--- src/rtl/alu_seq_pkg.sv ---
// alu_seq_pkg
// Shared definitions for the ALU sequencer: FSM state encoding, operation
// encoding, ALU control-word bit positions and the two fixed control words
// the sequencer drives on its own behalf.
package alu_seq_pkg;

    typedef enum logic [2:0] {
        ST_IDLE,
        ST_SINGLE,
        ST_MUL_ADD,
        ST_MUL_SHIFT,
        ST_DONE
    } state_t;

    localparam int CTRL_W = 6;

    localparam logic OP_SINGLE = 1'b0;
    localparam logic OP_MUL    = 1'b1;

    // Bit positions inside the {zx,nx,zy,ny,f,no} control word
    localparam int CTRL_ZX = 5;
    localparam int CTRL_NX = 4;
    localparam int CTRL_ZY = 3;
    localparam int CTRL_NY = 2;
    localparam int CTRL_F  = 1;
    localparam int CTRL_NO = 0;

    localparam logic [CTRL_W-1:0] CTRL_ADD  = 6'b000010;
    localparam logic [CTRL_W-1:0] CTRL_ZERO = 6'b000000;

endpackage

--- src/rtl/alu_seq_if.sv ---
// alu_seq_if
// Request/response bus between the CPU control logic (master) and the ALU
// sequencer (slave).
//   start, op, ctrl_in, a_in, b_in : request, master -> slave
//   ready, done                    : handshake status, slave -> master
//   result, zr, ng                 : registered result and flags, slave -> master
interface alu_seq_if
    import alu_seq_pkg::*;
#(
    parameter int WIDTH = 16
);
    logic              start;
    logic              op;
    logic [CTRL_W-1:0] ctrl_in;
    logic [WIDTH-1:0]  a_in;
    logic [WIDTH-1:0]  b_in;
    logic              ready;
    logic              done;
    logic [WIDTH-1:0]  result;
    logic              zr;
    logic              ng;

    modport master (
        output start, op, ctrl_in, a_in, b_in,
        input  ready, done, result, zr, ng
    );

    modport slave (
        input  start, op, ctrl_in, a_in, b_in,
        output ready, done, result, zr, ng
    );
endinterface

--- src/rtl/alu_seq.sv ---
// alu_seq
// Multi-cycle sequencer that drives an external combinational Hack-style ALU.
// Runs either one pass-through ALU operation (SINGLE) or a shift-add multiply
// returning the low WIDTH bits (MUL), built purely from ALU add cycles.
// Ports:
//   clk, rst_n         : clock (rising edge), async active-low reset
//   bus (slave)        : start/op/ctrl_in/a_in/b_in in; ready/done/result/zr/ng out
//   alu_x, alu_y       : operands presented to the ALU
//   alu_ctrl           : ALU control word {zx,nx,zy,ny,f,no}
//   alu_out            : ALU combinational result, used in the same cycle
module alu_seq
    import alu_seq_pkg::*;
#(
    parameter int WIDTH = 16
) (
    input  logic              clk,
    input  logic              rst_n,
    alu_seq_if.slave          bus,
    output logic [WIDTH-1:0]  alu_x,
    output logic [WIDTH-1:0]  alu_y,
    output logic [CTRL_W-1:0] alu_ctrl,
    input  logic [WIDTH-1:0]  alu_out
);

    localparam int IDX_W = $clog2(WIDTH);
    localparam logic [IDX_W-1:0] LAST_IDX = IDX_W'(WIDTH - 1);

    state_t            state_q, state_d;

    // opa holds the multiplicand and is doubled in place on every shift cycle;
    // opb holds the multiplier, scanned LSB first by idx.
    logic [WIDTH-1:0]  opa, opb, acc;
    logic [CTRL_W-1:0] ctrl_q;
    logic [IDX_W-1:0]  idx;
    logic [IDX_W-1:0]  idx_inc;

    logic [WIDTH-1:0]  result_q;
    logic              zr_q, ng_q;

    logic              accept;
    logic              res_load;
    logic [WIDTH-1:0]  res_val;

    assign idx_inc = idx + IDX_W'(1);

    assign bus.ready  = (state_q == ST_IDLE) || (state_q == ST_DONE);
    assign bus.done   = (state_q == ST_DONE);
    assign bus.result = result_q;
    assign bus.zr     = zr_q;
    assign bus.ng     = ng_q;

    always_ff @(posedge clk or negedge rst_n) begin
        if (!rst_n) begin
            state_q <= ST_IDLE;
        end else begin
            state_q <= state_d;
        end
    end

    // Next state, ALU drive and result capture selection. The ALU is held at
    // all-zero whenever the sequencer is not using it.
    always_comb begin
        state_d  = state_q;
        alu_x    = '0;
        alu_y    = '0;
        alu_ctrl = CTRL_ZERO;
        accept   = 1'b0;
        res_load = 1'b0;
        res_val  = '0;
        unique case (state_q)
            ST_IDLE, ST_DONE: begin
                if (bus.start) begin
                    accept = 1'b1;
                    if (bus.op == OP_MUL) begin
                        state_d = bus.b_in[0] ? ST_MUL_ADD : ST_MUL_SHIFT;
                    end else begin
                        state_d = ST_SINGLE;
                    end
                end else if (state_q == ST_DONE) begin
                    state_d = ST_IDLE;
                end
            end
            ST_SINGLE: begin
                alu_x    = opa;
                alu_y    = opb;
                alu_ctrl = ctrl_q;
                res_load = 1'b1;
                res_val  = alu_out;
                state_d  = ST_DONE;
            end
            ST_MUL_ADD: begin
                alu_x    = opa;
                alu_y    = acc;
                alu_ctrl = CTRL_ADD;
                if (idx == LAST_IDX) begin
                    res_load = 1'b1;
                    res_val  = alu_out;
                    state_d  = ST_DONE;
                end else begin
                    state_d  = ST_MUL_SHIFT;
                end
            end
            ST_MUL_SHIFT: begin
                // Doubling via x+x keeps every arithmetic step inside the ALU.
                alu_x    = opa;
                alu_y    = opa;
                alu_ctrl = CTRL_ADD;
                if (opb[idx_inc]) begin
                    state_d  = ST_MUL_ADD;
                end else if (idx_inc == LAST_IDX) begin
                    res_load = 1'b1;
                    res_val  = acc;
                    state_d  = ST_DONE;
                end else begin
                    state_d  = ST_MUL_SHIFT;
                end
            end
            default: begin
                state_d = ST_IDLE;
            end
        endcase
    end

    // Operand latching, multiply datapath, and result/flag capture.
    always_ff @(posedge clk or negedge rst_n) begin
        if (!rst_n) begin
            opa      <= '0;
            opb      <= '0;
            acc      <= '0;
            ctrl_q   <= CTRL_ZERO;
            idx      <= '0;
            result_q <= '0;
            zr_q     <= 1'b0;
            ng_q     <= 1'b0;
        end else begin
            if (accept) begin
                opa    <= bus.a_in;
                opb    <= bus.b_in;
                ctrl_q <= bus.ctrl_in;
                acc    <= '0;
                idx    <= '0;
            end else begin
                case (state_q)
                    ST_MUL_ADD: begin
                        acc <= alu_out;
                    end
                    ST_MUL_SHIFT: begin
                        opa <= alu_out;
                        idx <= idx_inc;
                    end
                    default: begin
                    end
                endcase
            end
            if (res_load) begin
                result_q <= res_val;
                zr_q     <= (res_val == '0);
                ng_q     <= res_val[WIDTH-1];
            end
        end
    end

endmodule

--- src/flat_wrapper.sv ---
// flat-port wrapper written by rule: the top's interface ports become plain ports
module alu_seq_flat import alu_seq_pkg::*;
#(
    parameter int WIDTH = 16
)
  (clk, rst_n, alu_x, alu_y, alu_ctrl, alu_out, bus_start, bus_op, bus_ctrl_in, bus_a_in, bus_b_in, bus_ready, bus_done, bus_result, bus_zr, bus_ng);
  alu_seq_if #(.WIDTH(WIDTH)) bus_i ();
  input  logic clk;
  input  logic rst_n;
  output logic [WIDTH-1:0] alu_x;
  output logic [WIDTH-1:0] alu_y;
  output logic [CTRL_W-1:0] alu_ctrl;
  input  logic [WIDTH-1:0] alu_out;
  input wire logic [$bits(bus_i.start)-1:0] bus_start;
  input wire logic [$bits(bus_i.op)-1:0] bus_op;
  input wire logic [$bits(bus_i.ctrl_in)-1:0] bus_ctrl_in;
  input wire logic [$bits(bus_i.a_in)-1:0] bus_a_in;
  input wire logic [$bits(bus_i.b_in)-1:0] bus_b_in;
  output wire logic [$bits(bus_i.ready)-1:0] bus_ready;
  output wire logic [$bits(bus_i.done)-1:0] bus_done;
  output wire logic [$bits(bus_i.result)-1:0] bus_result;
  output wire logic [$bits(bus_i.zr)-1:0] bus_zr;
  output wire logic [$bits(bus_i.ng)-1:0] bus_ng;
  assign bus_i.start = bus_start;
  assign bus_i.op = bus_op;
  assign bus_i.ctrl_in = bus_ctrl_in;
  assign bus_i.a_in = bus_a_in;
  assign bus_i.b_in = bus_b_in;
  assign bus_ready = bus_i.ready;
  assign bus_done = bus_i.done;
  assign bus_result = bus_i.result;
  assign bus_zr = bus_i.zr;
  assign bus_ng = bus_i.ng;
  alu_seq #(.WIDTH(WIDTH)) u_core (.clk(clk), .rst_n(rst_n), .bus(bus_i), .alu_x(alu_x), .alu_y(alu_y), .alu_ctrl(alu_ctrl), .alu_out(alu_out));
endmodule
--- config.mk ---
export PLATFORM = ihp-sg13g2
export DESIGN_NAME = alu_seq_flat
export DESIGN_NICKNAME = d
export VERILOG_FILES = /design/src/rtl/alu_seq_pkg.sv /design/src/rtl/alu_seq_if.sv /design/src/rtl/alu_seq.sv /design/src/flat_wrapper.sv
export SDC_FILE = /design/constraint.sdc
export NUM_CORES = 1
export LEC_CHECK = 0
export ABC_AREA = 1
export BUFFER_PORTS_ARGS = -buffer_cell sg13g2_buf_2
export CAP_MARGIN = 20
export CELL_PAD_IN_SITES_DETAIL_PLACEMENT = 1
export CELL_PAD_IN_SITES_GLOBAL_PLACEMENT = 2
export CORE_ASPECT_RATIO = 2
export CORE_UTILIZATION = 25
export DETAILED_ROUTE_END_ITERATION = 6
export PLACE_DENSITY_LB_ADDON = 0.1
export SKIP_CTS_REPAIR_TIMING = 1
export SYNTH_ARGS = -nofsm -noshare
export SYNTH_HDL_FRONTEND = slang
export SYNTH_SLANG_ARGS = --single-unit
--- constraint.sdc ---
create_clock -name clk -period 2.1 [get_ports clk]
set_clock_uncertainty 0.1 [all_clocks]
set_input_delay 0.42 -clock clk [delete_from_list [all_inputs] [get_ports clk]]
set_output_delay 0.42 -clock clk [all_outputs]
set_load 0.02 [all_outputs]
--- ihp-sg13g2_excerpts/config.mk ---
# Some lines of ihp-sg13g2/config.mk
# The design's config.mk overrides what is set with ?=.
export DONT_USE_CELLS += \
sg13g2_lgcp_1 \
sg13g2_sighold \
sg13g2_slgcp_1 \
sg13g2_dfrbp_2
export CORE_MARGIN ?= 17.5
export PLACE_DENSITY ?= 0.65
export MIN_ROUTING_LAYER    ?= Metal2
export MAX_ROUTING_LAYER    ?= Metal5
--- ihp-sg13g2_excerpts/tech.lef ---
# Some lines of ihp-sg13g2/lef/sg13g2_tech.lef
LAYER Metal1
  TYPE ROUTING ;
  DIRECTION HORIZONTAL ;
  PITCH 0.42 ;
  WIDTH 0.16 ;
END Metal1
LAYER Metal2
  TYPE ROUTING ;
  DIRECTION VERTICAL ;
  PITCH 0.48 ;
  WIDTH 0.20 ;
END Metal2
LAYER Metal3
  TYPE ROUTING ;
  DIRECTION HORIZONTAL ;
  PITCH 0.42 ;
  WIDTH 0.20 ;
END Metal3
LAYER Metal4
  TYPE ROUTING ;
  DIRECTION VERTICAL ;
  PITCH 0.48 ;
  WIDTH 0.20 ;
END Metal4
LAYER Metal5
  TYPE ROUTING ;
  DIRECTION HORIZONTAL ;
  PITCH 0.42 ;
  WIDTH 0.20 ;
END Metal5
# Some lines of ihp-sg13g2/lef/sg13g2_stdcell.lef
SITE CoreSite
  CLASS CORE ;
  SIZE 0.48 BY 3.78 ;
END CoreSite
--- ihp-sg13g2_excerpts/setRC.tcl ---
# Some lines of ihp-sg13g2/setRC.tcl
# Resistance in kohm and capacitance in pF, per um of wire. Final timing uses extracted values instead.
set_layer_rc -layer Metal2 -resistance 2.53519E-03 -capacitance 1.69121E-04
set_layer_rc -layer Metal3 -resistance 1.54329E-03 -capacitance 1.82832E-04
set_layer_rc -layer Metal4 -resistance 6.31424E-04 -capacitance 1.66454E-04
set_layer_rc -layer Metal5 -resistance 6.84051E-04 -capacitance 8.57431E-05
set_wire_rc -signal -resistance 2.07259E-03 -capacitance 1.73072E-04
set_wire_rc -clock -resistance 2.48603E-03 -capacitance 1.44812E-04
--- ihp-sg13g2_excerpts/cells.lib ---
/* Parts of the Liberty data used for synthesis and timing (excerpt, values as in the source).
   Cells: for some kinds of gate, the type with the most total area after synthesis of the first
   run. It also covers part of the worst setup path after layout of the first run. Some of that
   path's arcs have their delay table, in full. Everything else is left out. */
/* ihp-sg13g2/lib/sg13g2_stdcell_typ_1p20V_25C.lib */
library (sg13g2_stdcell_typ_1p20V_25C) {
  delay_model : table_lookup;
  capacitive_load_unit (1,pf);
  leakage_power_unit : "1pW";
  time_unit : "1ns";
  voltage_unit : "1V";
  nom_temperature : 25;
  nom_voltage : 1.2;
  operating_conditions (sg13g2_stdcell_typ_1p20V_25C) {
    process : 1;
    temperature : 25;
    voltage : 1.2;
  }
  lu_table_template (TIMING_DELAY_7x7ds1) {
    variable_1 : input_net_transition;
    variable_2 : total_output_net_capacitance;
  }
  cell (sg13g2_dfrbpq_1) {
    area : 48.9888;
    cell_leakage_power : 510.516;
    pin (Q) {
      direction : "output";
      function : "IQ";
    }
    pin (CLK) {
      direction : "input";
      capacitance : 0.00276968;
    }
    pin (D) {
      direction : "input";
      capacitance : 0.00141962;
    }
    pin (RESET_B) {
      direction : "input";
      capacitance : 0.00508666;
    }
    ff (IQ,IQN) {
      clear : "RESET_B'";
      clocked_on : "CLK";
      next_state : "D";
    }
  }
  cell (sg13g2_inv_1) {
    area : 5.4432;
    pin (Y) {
      direction : "output";
      function : "!(A)";
      timing () {
        related_pin : "A";
        timing_sense : negative_unate;
        timing_type : combinational;
        cell_fall (TIMING_DELAY_7x7ds1) {
          index_1 ("0.0186, 0.0966, 0.174, 0.3294, 0.6408, 1.263, 2.5074");
          index_2 ("0.001, 0.0234, 0.039, 0.0648, 0.108, 0.18, 0.3");
          values ( \
            "0.0198838, 0.0721482, 0.106608, 0.163526, 0.258838, 0.417664, 0.68239", \
            "0.0396842, 0.11785, 0.155482, 0.21366, 0.309006, 0.467732, 0.732414", \
            "0.0504068, 0.151895, 0.196172, 0.259858, 0.357974, 0.517016, 0.781368", \
            "0.0639681, 0.20284, 0.259958, 0.33725, 0.447722, 0.613551, 0.87889", \
            "0.0825663, 0.278092, 0.355484, 0.457674, 0.59548, 0.788178, 1.07181", \
            "0.10692, 0.382434, 0.493138, 0.633677, 0.820791, 1.06594, 1.40599", \
            "0.138582, 0.518518, 0.678865, 0.883179, 1.1421, 1.4823, 1.92415" \
          );
        }
      }
    }
    pin (A) {
      direction : "input";
      capacitance : 0.00286745;
    }
  }
  cell (sg13g2_mux2_1) {
    area : 18.144;
    cell_leakage_power : 246.339;
    pin (X) {
      direction : "output";
      function : "(!S*A0)+(S*A1)";
    }
    pin (A0) {
      direction : "input";
      capacitance : 0.00278055;
    }
    pin (A1) {
      direction : "input";
      capacitance : 0.00288461;
    }
    pin (S) {
      direction : "input";
      capacitance : 0.00505031;
    }
  }
  cell (sg13g2_nand2_1) {
    area : 7.2576;
    cell_leakage_power : 81.2456;
    pin (Y) {
      direction : "output";
      function : "!(A*B)";
      timing () {
        related_pin : "A";
        timing_sense : negative_unate;
        timing_type : combinational;
        cell_fall (TIMING_DELAY_7x7ds1) {
          index_1 ("0.0186, 0.0966, 0.174, 0.3294, 0.6408, 1.263, 2.5074");
          index_2 ("0.001, 0.0234, 0.039, 0.0648, 0.108, 0.18, 0.3");
          values ( \
            "0.0301493, 0.124142, 0.187883, 0.29313, 0.469409, 0.762919, 1.25192", \
            "0.0529312, 0.165599, 0.230177, 0.335584, 0.511926, 0.805905, 1.2946", \
            "0.0657727, 0.201198, 0.27019, 0.377409, 0.55381, 0.84744, 1.33675", \
            "0.083334, 0.257155, 0.338092, 0.455491, 0.636576, 0.930417, 1.41947", \
            "0.108238, 0.339725, 0.442995, 0.58445, 0.789091, 1.09727, 1.58804", \
            "0.142924, 0.458353, 0.594399, 0.778627, 1.03151, 1.38982, 1.91688", \
            "0.191579, 0.617376, 0.80621, 1.05328, 1.38733, 1.84044, 2.47157" \
          );
        }
      }
    }
    pin (A) {
      direction : "input";
      capacitance : 0.00288593;
    }
    pin (B) {
      direction : "input";
      capacitance : 0.00297812;
    }
  }
  cell (sg13g2_nor2_1) {
    area : 7.2576;
    pin (Y) {
      direction : "output";
      function : "!(A+B)";
      timing () {
        related_pin : "B";
        timing_sense : negative_unate;
        timing_type : combinational;
        cell_rise (TIMING_DELAY_7x7ds1) {
          index_1 ("0.0186, 0.0966, 0.174, 0.3294, 0.6408, 1.263, 2.5074");
          index_2 ("0.001, 0.0234, 0.039, 0.0648, 0.108, 0.18, 0.3");
          values ( \
            "0.0354437, 0.167884, 0.257977, 0.406183, 0.654438, 1.06774, 1.75696", \
            "0.0583183, 0.203188, 0.293381, 0.442158, 0.690831, 1.10461, 1.79402", \
            "0.0706742, 0.236449, 0.327929, 0.476635, 0.725244, 1.14, 1.82824", \
            "0.0875366, 0.294866, 0.395804, 0.54924, 0.798443, 1.21217, 1.90141", \
            "0.110238, 0.382659, 0.507416, 0.682432, 0.944948, 1.36212, 2.05097", \
            "0.139966, 0.503209, 0.664244, 0.885028, 1.19355, 1.64636, 2.34522", \
            "0.178398, 0.659607, 0.878351, 1.16965, 1.5666, 2.11326, 2.89652" \
          );
        }
      }
    }
    pin (A) {
      direction : "input";
      capacitance : 0.00304068;
    }
    pin (B) {
      direction : "input";
      capacitance : 0.00291906;
    }
  }
}
# Use of the excerpt's cells after synthesis of the first run
# synth_cells_by_type
cell	count	area_um2
dfrbpq_1	78	3821.1
nand2_1	136	987.0
mux2_1	21	381.0
inv_1	34	185.1
nor2_1	22	159.7
types not in the excerpt (21)	207	1981.3
all cells	498	7515.2

# Cell delays on the worst setup path of the routed design of the first run
# Loads are pin plus wire capacitance. Wire resistance can move a delay away from a plain table lookup.
# layout_path_start
path_kind	register to output
launch_clk_at_ns	0.2925
# layout_arcs
cell	pins	edge_in_out	input_wire_delay_ns	in_slew_ns	load_cap_pF	cell_delay_ns
dfrbpq_1	CLK->Q	rise->rise	0.0000	0.0273	0.0162	0.2048
inv_1	A->Y	rise->fall	0.0002	0.0740	0.0063	0.0507
nor2_1	B->Y	fall->rise	0.0001	0.0349	0.0102	0.0954
inv_1	A->Y	rise->fall	0.0001	0.1012	0.0153	0.0908
nor2_1	B->Y	fall->rise	0.0001	0.0694	0.0095	0.1035
buf_2	A->X	rise->rise	0.0001	0.0996	0.0206	0.1248
buf_2	A->X	rise->rise	0.0002	0.0540	0.0441	0.1386
buf_2	A->X	rise->rise	0.0016	0.0988	0.0198	0.1233
nand2_1	A->Y	rise->fall	0.0002	0.0524	0.0035	0.0514
nand3_1	A->Y	fall->rise	0.0000	0.0376	0.0039	0.0403
buf_2	A->X	rise->rise	0.0000	0.0481	0.0255	0.1076
# layout_path_end
arrival_time_ns	1.4268
t_required_ns	1.5800
setup_slack_ns	0.1532

==> metrics, run 1 <==
Crit Path Class flop to output port; CP max FO 8; fin crit share 92.71%; full die area 44160 µm²; Worst-Margin Slew 0.4961 ns; final-report max-slew violation count 0; Worst setup SP type flop; Slew HR 80.22%; Cell Int Power 5161 µW; H-tree Lvls 4; Routability Congestion 0.5027; mux contribution to synthesized area 5.070%; clock power share 21.8%; WL final 22730 µm; Antenna Cells 0; worst hold path stage count 2; post-synth cell types 26; WP data arrival 1.43 ns; die width 157.6 µm; pin count of the biggest net entering global routing 17; synthesized area 7515 µm²; Avg WL per Cell 34.44 µm; first-pass GRT wire length 33220 µm; via count 3822; Metal2 WL 13240 µm; Sequential Power Share 43.9%; compound-gate portion of the synthesized area 6.929%; fmax 513.7 MHz; Max Cap Viol 0; Switching Fraction 32.20%; pins over their fanout limit 1; Fin Setup TNS 0 ns; area grow syn2layout 26.70%; Via density 5.791; initial DRC count 141; port bufs 115; Tmin final 1.947 ns; main combinational cell family by area after synthesis simple AND/OR/NAND/NOR gates; r2r worst-path depth 17; sw power 2452 µW; WP data required 1.58 ns; Routed Antenna Nets 0; pwr/cell area 799.7 nW/µm²; Metal3 WL 9260 µm; Final Hold Fails 0; Skew-Pair Late Insertion Delay 0.30 ns; status finished, violations left; number of global-route vias before repair 4282; Final nets 718; Boundary Pins 116; total power 7615 µW; clk slew on worst S/H paths 0.03 ns; post-synthesis simple-gate area fraction 30.15%; share of post-route cells with drive strength above 1 24.55%; CTS Buf Count 17; dpl cells 636; XOR/XNOR Fraction of Synth Area 0.3863%; Ys Warns 1; Total GRT Usage 7.102%; Metal4 wire len 235 µm; peak supply drop 18710 µV; Core ar. 29490 µm²; Final Setup Violations 0; final cell count without fillers 660; Fill cells 2174; Detailed Place HPWL 18960 µm; Synth Instances 498; Leakage 1.244 µW; HP Class flop to flop; clk buf depth 2; initial antenna violation count 0; Tap Count 0; Post-Syn Area per Cell 15.09 µm²; combinational share of power 34.3%; row count 64; clock root buffer master buf_8; Setup Slack @ Placement 0.08367 ns; Net Count, Synth 556; DRC viols 0; Initial Util 25.48%; post-synthesis sequential area ratio 50.85%; synthesized flop and latch total 78; failing checks fanout limit; worst setup margin 0.1532 ns; # clock sinks 78; CP Capture Type output port; CTS tree done; Die Y-Extent 280.2 µm; 1st-pass router iterations 4; Remaining Overflow, GRT 0
-- layer usage --
metal   up-vias  global-route usage (%)  part of all wire (%)
Metal1     2010                       -                     -
Metal2     1777                   18.82                    58
Metal3       35                   10.38                    41
Metal4        0                       0                   1.0
Metal5        -                       0                     0
-- metrics by stage --
step	util [%]	instance area (µm²)	hold WS, ns
floorplan	-	7515	0.1712
global placement	29.39	8669	0.2007
detailed placement	29.39	8669	0.1962
CTS	31.97	9429	0.1845
global route	32.28	9522	0.1897
finish	32.28	9522	0.2026
-- worst max-delay path: stages, from the launching register on --
cell and delay [ns]:
dfrbpq_1 0.20, inv_1 0.05, nor2_1 0.10, inv_1 0.09, nor2_1 0.10, buf_2 0.12, buf_2 0.14, buf_2 0.12
nand2_1 0.05, nand3_1 0.04, buf_2 0.11
-- path summary, 6_finish.rpt --
path,start,to,slack (ns)
min in group asynchronous,rst_n,u_core.bus.result[4],0.29
setup reg to reg,u_core.idx[0],u_core.bus.zr,0.23
max in group asynchronous,rst_n,u_core.opa[6],1.06
hold / removal,u_core.bus.zr,u_core.bus.zr,0.20
setup / recovery,u_core.state_q[0],alu_y[0],0.15
hold reg to reg,u_core.bus.zr,u_core.bus.zr,0.20
-- synthesized netlist by cell type (all sizes together) --
cell | n | share of area (%)
nand2 | 138 | 13
nand3 | 81 | 9.8
dfrbpq | 78 | 51
inv | 38 | 2.9
o21ai | 33 | 4.0
buf | 29 | 3.7
nor2 | 26 | 2.7
nor2b | 26 | 3.1
mux2 | 21 | 5.1
a21o | 13 | 2.2
a21oi | 5 | 0.60
nand4 | 2 | 0.29
nor3 | 2 | 0.24
xnor2 | 2 | 0.39
a22oi | 1 | 0.14
and2 | 1 | 0.12
nand3b | 1 | 0.17
nor4 | 1 | 0.29
-- state kept, by name, summed over array words and instances (netlist names) --
register           cells
u_core.bus.result     16
u_core.state_q         3
u_core.acc            16
u_core.ctrl_q          6
u_core.bus.zr          1
u_core.idx             4
u_core.opb            16
u_core.opa            16
-- power groups by stage --
stage	Clock (µW)	Sequential [µW]	Combinational, µW
global route	1760	3420	2920
detailed placement	0	3370	2630
CTS	1690	3350	2650
global placement	0	3360	2610
floorplan	0	3290	1570
finish	1660	3340	2620
-- cell type report --
| type | instances | area, µm² | area share [%] |
|---|---|---|---|
| Clock inverter | 2 | 10.89 | 0.1143 |
| Clock buffer | 17 | 749.3 | 7.870 |
| Sequential cell | 78 | 3821 | 40.13 |
| Multi-Input combinational cell | 353 | 3201 | 33.61 |
| Inverter | 38 | 217.7 | 2.287 |
| Timing Repair Buffer | 172 | 1522 | 15.99 |
-- layout by cell type (no fill, tap or decap) --
| cell | netlist | routed |
|---|---|---|
| nor2_2 | 4 | 5 |
| nand3_1 | 81 | 81 |
| xnor2_1 | 2 | 2 |
| nor3_1 | 2 | 2 |
| buf_1 | 22 | 39 |
| a22oi_1 | 1 | 1 |
| a21oi_1 | 5 | 5 |
| mux2_1 | 21 | 21 |
| inv_2 | 3 | 3 |
| nand2_1 | 136 | 136 |
| o21ai_1 | 33 | 33 |
| inv_4 | 1 | 1 |
| buf_16 | 1 | 16 |
| nand4_1 | 2 | 2 |
| nand3b_1 | 1 | 1 |
| and2_1 | 1 | 1 |
| nor2_1 | 22 | 21 |
| a21o_1 | 13 | 13 |
| nand2_2 | 2 | 2 |
| buf_4 | 1 | 6 |
| dfrbpq_1 | 78 | 78 |
| nor2b_1 | 26 | 26 |
| nor4_2 | 1 | 1 |
| buf_2 | 4 | 127 |
| inv_1 | 34 | 36 |
| buf_8 | 1 | 1 |
-- logic make-up (layout without fill, tap and decap cells) --
kind of cell	after synthesis	count (layout)
AND/OR/NAND/NOR	278	278
flip-flops	78	78
buffers and inverters	67	229
AO/OA/AOI/OAI	52	52
multiplexers	21	21
XOR/XNOR	2	2
Note: power is estimated with default switching activity, not from simulation.
==> inputs of run 2 (changes only) <==
- clock period: 2.1 -> 2.3 ns (I/O delays scaled with it)
==> metrics, run 2 (synthesis gave the netlist of run 1 again) <==
status finished, violations left (unchanged); failing checks fanout limit (unchanged); WL final 22700 µm (was 22730 µm); Remaining Overflow, GRT 0 (unchanged); Metal4 wire len 574 µm (was 235 µm); Leakage 1.241 µW (was 1.244 µW); Total GRT Usage 7.118% (was 7.102%); 1st-pass router iterations 5 (was 4); clock root buffer master buf_8 (unchanged); Initial Util 25.48% (unchanged); number of global-route vias before repair 4391 (was 4282); fin crit share 91.29%; Boundary Pins 116 (unchanged); pins over their fanout limit 1 (unchanged); CP max FO 8 (unchanged); Routed Antenna Nets 0 (unchanged); total power 6923 µW (was 7615 µW); die width 157.6 µm (unchanged); Slew HR 80.91% (was 80.22%); via count 3847 (was 3822); Routability Congestion 0.5019 (was 0.5027); final-report max-slew violation count 0 (unchanged); most common cell after layout, fill and taps aside nand2_1 (unchanged); WP data required 1.74 ns (was 1.58 ns); Detailed Place HPWL 18860 µm (was 18960 µm); Metal3 WL 9427 µm (was 9260 µm); clk buf depth 2 (unchanged); Cell Int Power 4685 µW (was 5161 µW); Worst-Margin Slew 0.4787 ns (was 0.4961 ns); Final Hold Fails 0 (unchanged); Final Setup Violations 0 (unchanged); share of post-route cells with drive strength above 1 22.78% (was 24.55%); worst-path cell chain inv_1 -> nor2_1 -> inv_1 -> nor2_1 -> buf_2 -> buf_1 -> nand2_1 -> nand3_1 -> buf_2 (was inv_1 -> nor2_1 -> inv_1 -> nor2_1 -> buf_2 -> buf_2 -> buf_2 -> nand2_1 -> nand3_1 -> buf_2); most frequent cells in the layout nand2_1 (136), buf_2 (121), nand3_1 (81) (was nand2_1 (136), buf_2 (127), nand3_1 (81)); CP max stage cell dfrbpq_1 (unchanged); Switching Fraction 32.31% (was 32.20%); Metal2 WL 12690 µm (was 13240 µm); area grow syn2layout 25.35% (was 26.70%); Antenna Cells 0 (unchanged); r2r worst-path depth 16 (was 17); Die Y-Extent 280.2 µm (unchanged); fmax 476.3 MHz; combinational share of power 33.8% (was 34.3%); HP Class flop to flop (unchanged); pin count of the biggest net entering global routing 17 (unchanged); CP Depth 9 (was 10); Skew-Pair Late Insertion Delay 0.30 ns (about the same); peak supply drop 7099 µV (was 18710 µV); CTS tree done (unchanged); Avg WL per Cell 34.70 µm (was 34.44 µm); DRC viols 0 (unchanged); first-pass GRT wire length 33290 µm (was 33220 µm); initial antenna violation count 0 (unchanged); worst hold path stage count 2 (unchanged); Max Cap Viol 0 (unchanged); Fin Setup TNS 0 ns (unchanged); full die area 44160 µm² (unchanged); CP top delay family buffers and inverters (unchanged); CP Capture Type output port (unchanged); Core ar. 29490 µm² (unchanged); placed cell areas 8655 µm² (was 8669 µm²); Final nets 712 (was 718); sw power 2237 µW (was 2452 µW); CTS Buf Count 17 (unchanged); # clock sinks 78 (unchanged); clock power share 22.0% (was 21.8%); RSZ-0062 raised after global routing no; initial DRC count 185 (was 141); WP data arrival 1.54 ns (was 1.43 ns); pwr/cell area 734.9 nW/µm² (was 799.7 nW/µm²); R2R Setup Slk 0.37 ns (was 0.23 ns); Crit Path Class flop to output port (unchanged); Worst path max stage delay 0.22 ns (was 0.20 ns); Worst setup SP type flop (unchanged); port bufs 115 (unchanged); H-tree Lvls 4 (unchanged); Fill cells 2221 (was 2174); Tmin final 2.100 ns; row count 64 (unchanged); Final Cell Area 9420 µm² (was 9522 µm²); Crit path buffers/inverters 5 (was 6); Via density 5.882 (was 5.791); clk slew on worst S/H paths 0.03 ns (about the same); Tap Count 0 (unchanged); Sequential Power Share 44.2% (was 43.9%)
[run 2: power by group through the flow]
stage	Combinational [µW]	Clock [µW]	Sequential (µW)
5_1_grt	2630	1600	3130
2_1_floorplan	1430	0	3010
3_5_place_dp	2380	0	3080
3_3_place_gp	2370	0	3080
6_report	2340	1520	3060
4_1_cts	2400	1540	3070
[run 2: final timing paths]
kind                                        start              to
max in group asynchronous                   rst_n  u_core.opb[13]
worst max register to register      u_core.idx[0]   u_core.bus.zr
worst max-delay path            u_core.state_q[0]        alu_y[4]
min in group asynchronous                   rst_n   u_core.opa[4]
worst min register to register      u_core.bus.zr   u_core.bus.zr
worst min-delay path                u_core.bus.zr   u_core.bus.zr
[run 2: layout make-up]
class,count,area (µm²),share of cell area (%)
Clock inverter,2,10.89,0.1156
Clock buffer,17,749.3,7.955
Sequential cell,78,3821,40.56
Inverter,38,217.7,2.311
Timing Repair Buffer,166,1424,15.12
Multi-Input combinational cell,353,3197,33.94
[run 2: worst min-delay path, stage by stage (launching register included)]
cell      delay, ns
dfrbpq_1       0.18
nand2_1        0.04
nand2_1        0.04
[run 2: layer usage]
metal   up-vias  global-route usage [%]  share of wire, %
Metal4        0                       0               2.5
Metal5        -                       0                 0
Metal3       45                   10.39                42
Metal1     1999                       -                 -
Metal2     1803                   18.88                56
[run 2: through the flow]
| step | std cells | worst slack (ns) | util [%] | hold slack, ns |
|---|---|---|---|---|
| 5_1_grt | 654 | 0.006587 | 31.94 | 0.2196 |
| 3_3_place_gp | 635 | 0.3670 | 29.34 | 0.1958 |
| 3_5_place_dp | 635 | 0.3215 | 29.34 | 0.1981 |
| 4_1_cts | 654 | 0.1120 | 31.92 | 0.2077 |
| 6_report | 654 | 0.2003 | 31.94 | 0.2036 |
| 2_1_floorplan | 498 | 0.8112 | - | 0.1712 |
==> inputs of run 3 (changes only) <==
- CORE_ASPECT_RATIO: 2 -> not set
==> metrics, run 3 (synthesis gave the netlist of run 1 again) <==
status finished, violations left (unchanged); failing checks fanout limit (unchanged); Crit Path Class flop to output port (unchanged); worst-path cell chain inv_1 -> nor2_1 -> inv_1 -> nor2_1 -> buf_1 -> buf_1 -> nand2_1 -> nand3_1 -> buf_2 (was inv_1 -> nor2_1 -> inv_1 -> nor2_1 -> buf_2 -> buf_1 -> nand2_1 -> nand3_1 -> buf_2); Setup Slack @ Placement 0.3604 ns (was 0.3215 ns); Avg WL per Cell 32.57 µm (was 34.70 µm); fin crit share 87.06% (was 91.29%); Fin Setup TNS 0 ns (unchanged); row count 45 (was 64); share of post-route cells with drive strength above 1 22.58% (was 22.78%); CP Capture Type output port (unchanged); Metal4 wire len 114 µm (was 574 µm); Initial Util 25.57% (was 25.48%); Metal2 WL 11270 µm (was 12690 µm); Worst R2R Start u_core.idx[0] (unchanged); final-report max-slew violation count 0 (unchanged); Max Cap Viol 0 (unchanged); clk slew on worst S/H paths 0.03 ns (about the same); RSZ-0062 raised after global routing no (unchanged); DRC viols 0 (unchanged); Via density 5.714 (was 5.882); Routed Antenna Nets 0 (unchanged); Tmin final 2.002 ns (was 2.100 ns); port bufs 115 (unchanged); pins over their fanout limit 1 (unchanged); WP data arrival 1.44 ns (was 1.54 ns); clock root buffer master buf_8 (unchanged); most common cell after layout, fill and taps aside nand2_1 (unchanged); Routability Congestion 0.5270 (was 0.5019); via count 3720 (was 3847); Worst Min Path Start u_core.ctrl_q[1] (was u_core.bus.zr); area grow syn2layout 25.01% (was 25.35%); first-pass GRT wire length 31200 µm (was 33290 µm); Final nets 709 (was 712); die width 208.4 µm (was 157.6 µm); Core ar. 29390 µm² (was 29490 µm²); Crit path buffers/inverters 5 (unchanged); HP Class flop to flop (unchanged); most frequent cells in the layout nand2_1 (136), buf_2 (119), nand3_1 (81) (was nand2_1 (136), buf_2 (121), nand3_1 (81)); Metal3 WL 9818 µm (was 9427 µm); H-tree Lvls 4 (unchanged); pwr/cell area 724.1 nW/µm² (was 734.9 nW/µm²); Worst setup SP type flop (unchanged); R2R Setup Slk 0.35 ns (was 0.37 ns); placed cell areas 8635 µm² (was 8655 µm²); Slew HR 88.25% (was 80.91%); fmax 499.4 MHz (was 476.3 MHz); CTS tree done (unchanged); CTS Buf Count 17 (unchanged); # clock sinks 78 (unchanged); 1st-pass router iterations 4 (was 5); worst setup margin 0.2977 ns (was 0.2003 ns); full die area 43420 µm² (was 44160 µm²); CP top delay family buffers and inverters (unchanged); CP max stage cell buf_1 (was dfrbpq_1); Die Y-Extent 208.4 µm (was 280.2 µm); Remaining Overflow, GRT 0 (unchanged); Boundary Pins 116 (unchanged); WL final 21200 µm (was 22700 µm); Total GRT Usage 6.633% (was 7.118%); Worst-Margin Slew 0.2947 ns (was 0.4787 ns); initial DRC count 125 (was 185); Antenna Cells 0 (unchanged); worst hold slack 0.2025 ns (was 0.2036 ns); Tap Count 0 (unchanged); Final Hold Fails 0 (unchanged); initial antenna violation count 0 (unchanged); WP data required 1.74 ns (about the same); CP max FO 8 (unchanged); Skew-Pair Late Insertion Delay 0.30 ns (about the same); Detailed Place HPWL 17770 µm (was 18860 µm); peak supply drop 15120 µV (was 7099 µV); Final Setup Violations 0 (unchanged); number of global-route vias before repair 4260 (was 4391); clk buf depth 2 (unchanged); Final Cell Area 9395 µm² (was 9420 µm²); Worst path max stage delay 0.22 ns (about the same); crit path from u_core.state_q[0] (unchanged); Leakage 1.247 µW (was 1.241 µW); pin count of the biggest net entering global routing 17 (unchanged)
## run 3: area by class of cell
type / instances / area (µm²)
Clock buffer: 17 / 749.3
Clock inverter: 2 / 10.89
Fill cell: 2159 / 20000
Inverter: 38 / 217.7
Multi-Input combinational cell: 353 / 3197
Sequential cell: 78 / 3821
Timing Repair Buffer: 163 / 1399
## run 3: stage by stage
step	cells	util [%]	total power (µW)
floorplan	498	-	4440
global placement	632	29.38	5388
detailed placement	632	29.38	5390
CTS	651	31.96	6922
global route	651	31.96	7238
finish	651	31.96	6803
## run 3: worst paths after layout
check,end,cells past startpoint
max in group asynchronous,u_core.opb[15],3
worst max-delay path,alu_y[10],9
worst max register to register,u_core.bus.result[8],13
worst min register to register,u_core.ctrl_q[1],2
min in group asynchronous,u_core.opa[1],1
worst min-delay path,u_core.ctrl_q[1],2
## run 3: worst min-delay path, delay by kind of cell, from the launching register on
| family | cells | cell delay, ns |
|---|---|---|
| buffers and inverters | 1 | 0.05 |
| AO/OA/AOI/OAI | 1 | 0.06 |
| flip-flops | 1 | 0.17 |
## run 3: power by group
part	internal (µW)	switching [µW]	total, µW
logic	899	1370	2270
registers	2730	308	3040
clock network	1040	451	1490
## run 3: metal layers
metal	vias to the layer above	part of all wire (%)	global-route usage [%]
Metal3	12	46	11.40
Metal5	-	0	0
Metal1	1998	-	-
Metal2	1710	53	15.49
Metal4	0	0.54	0
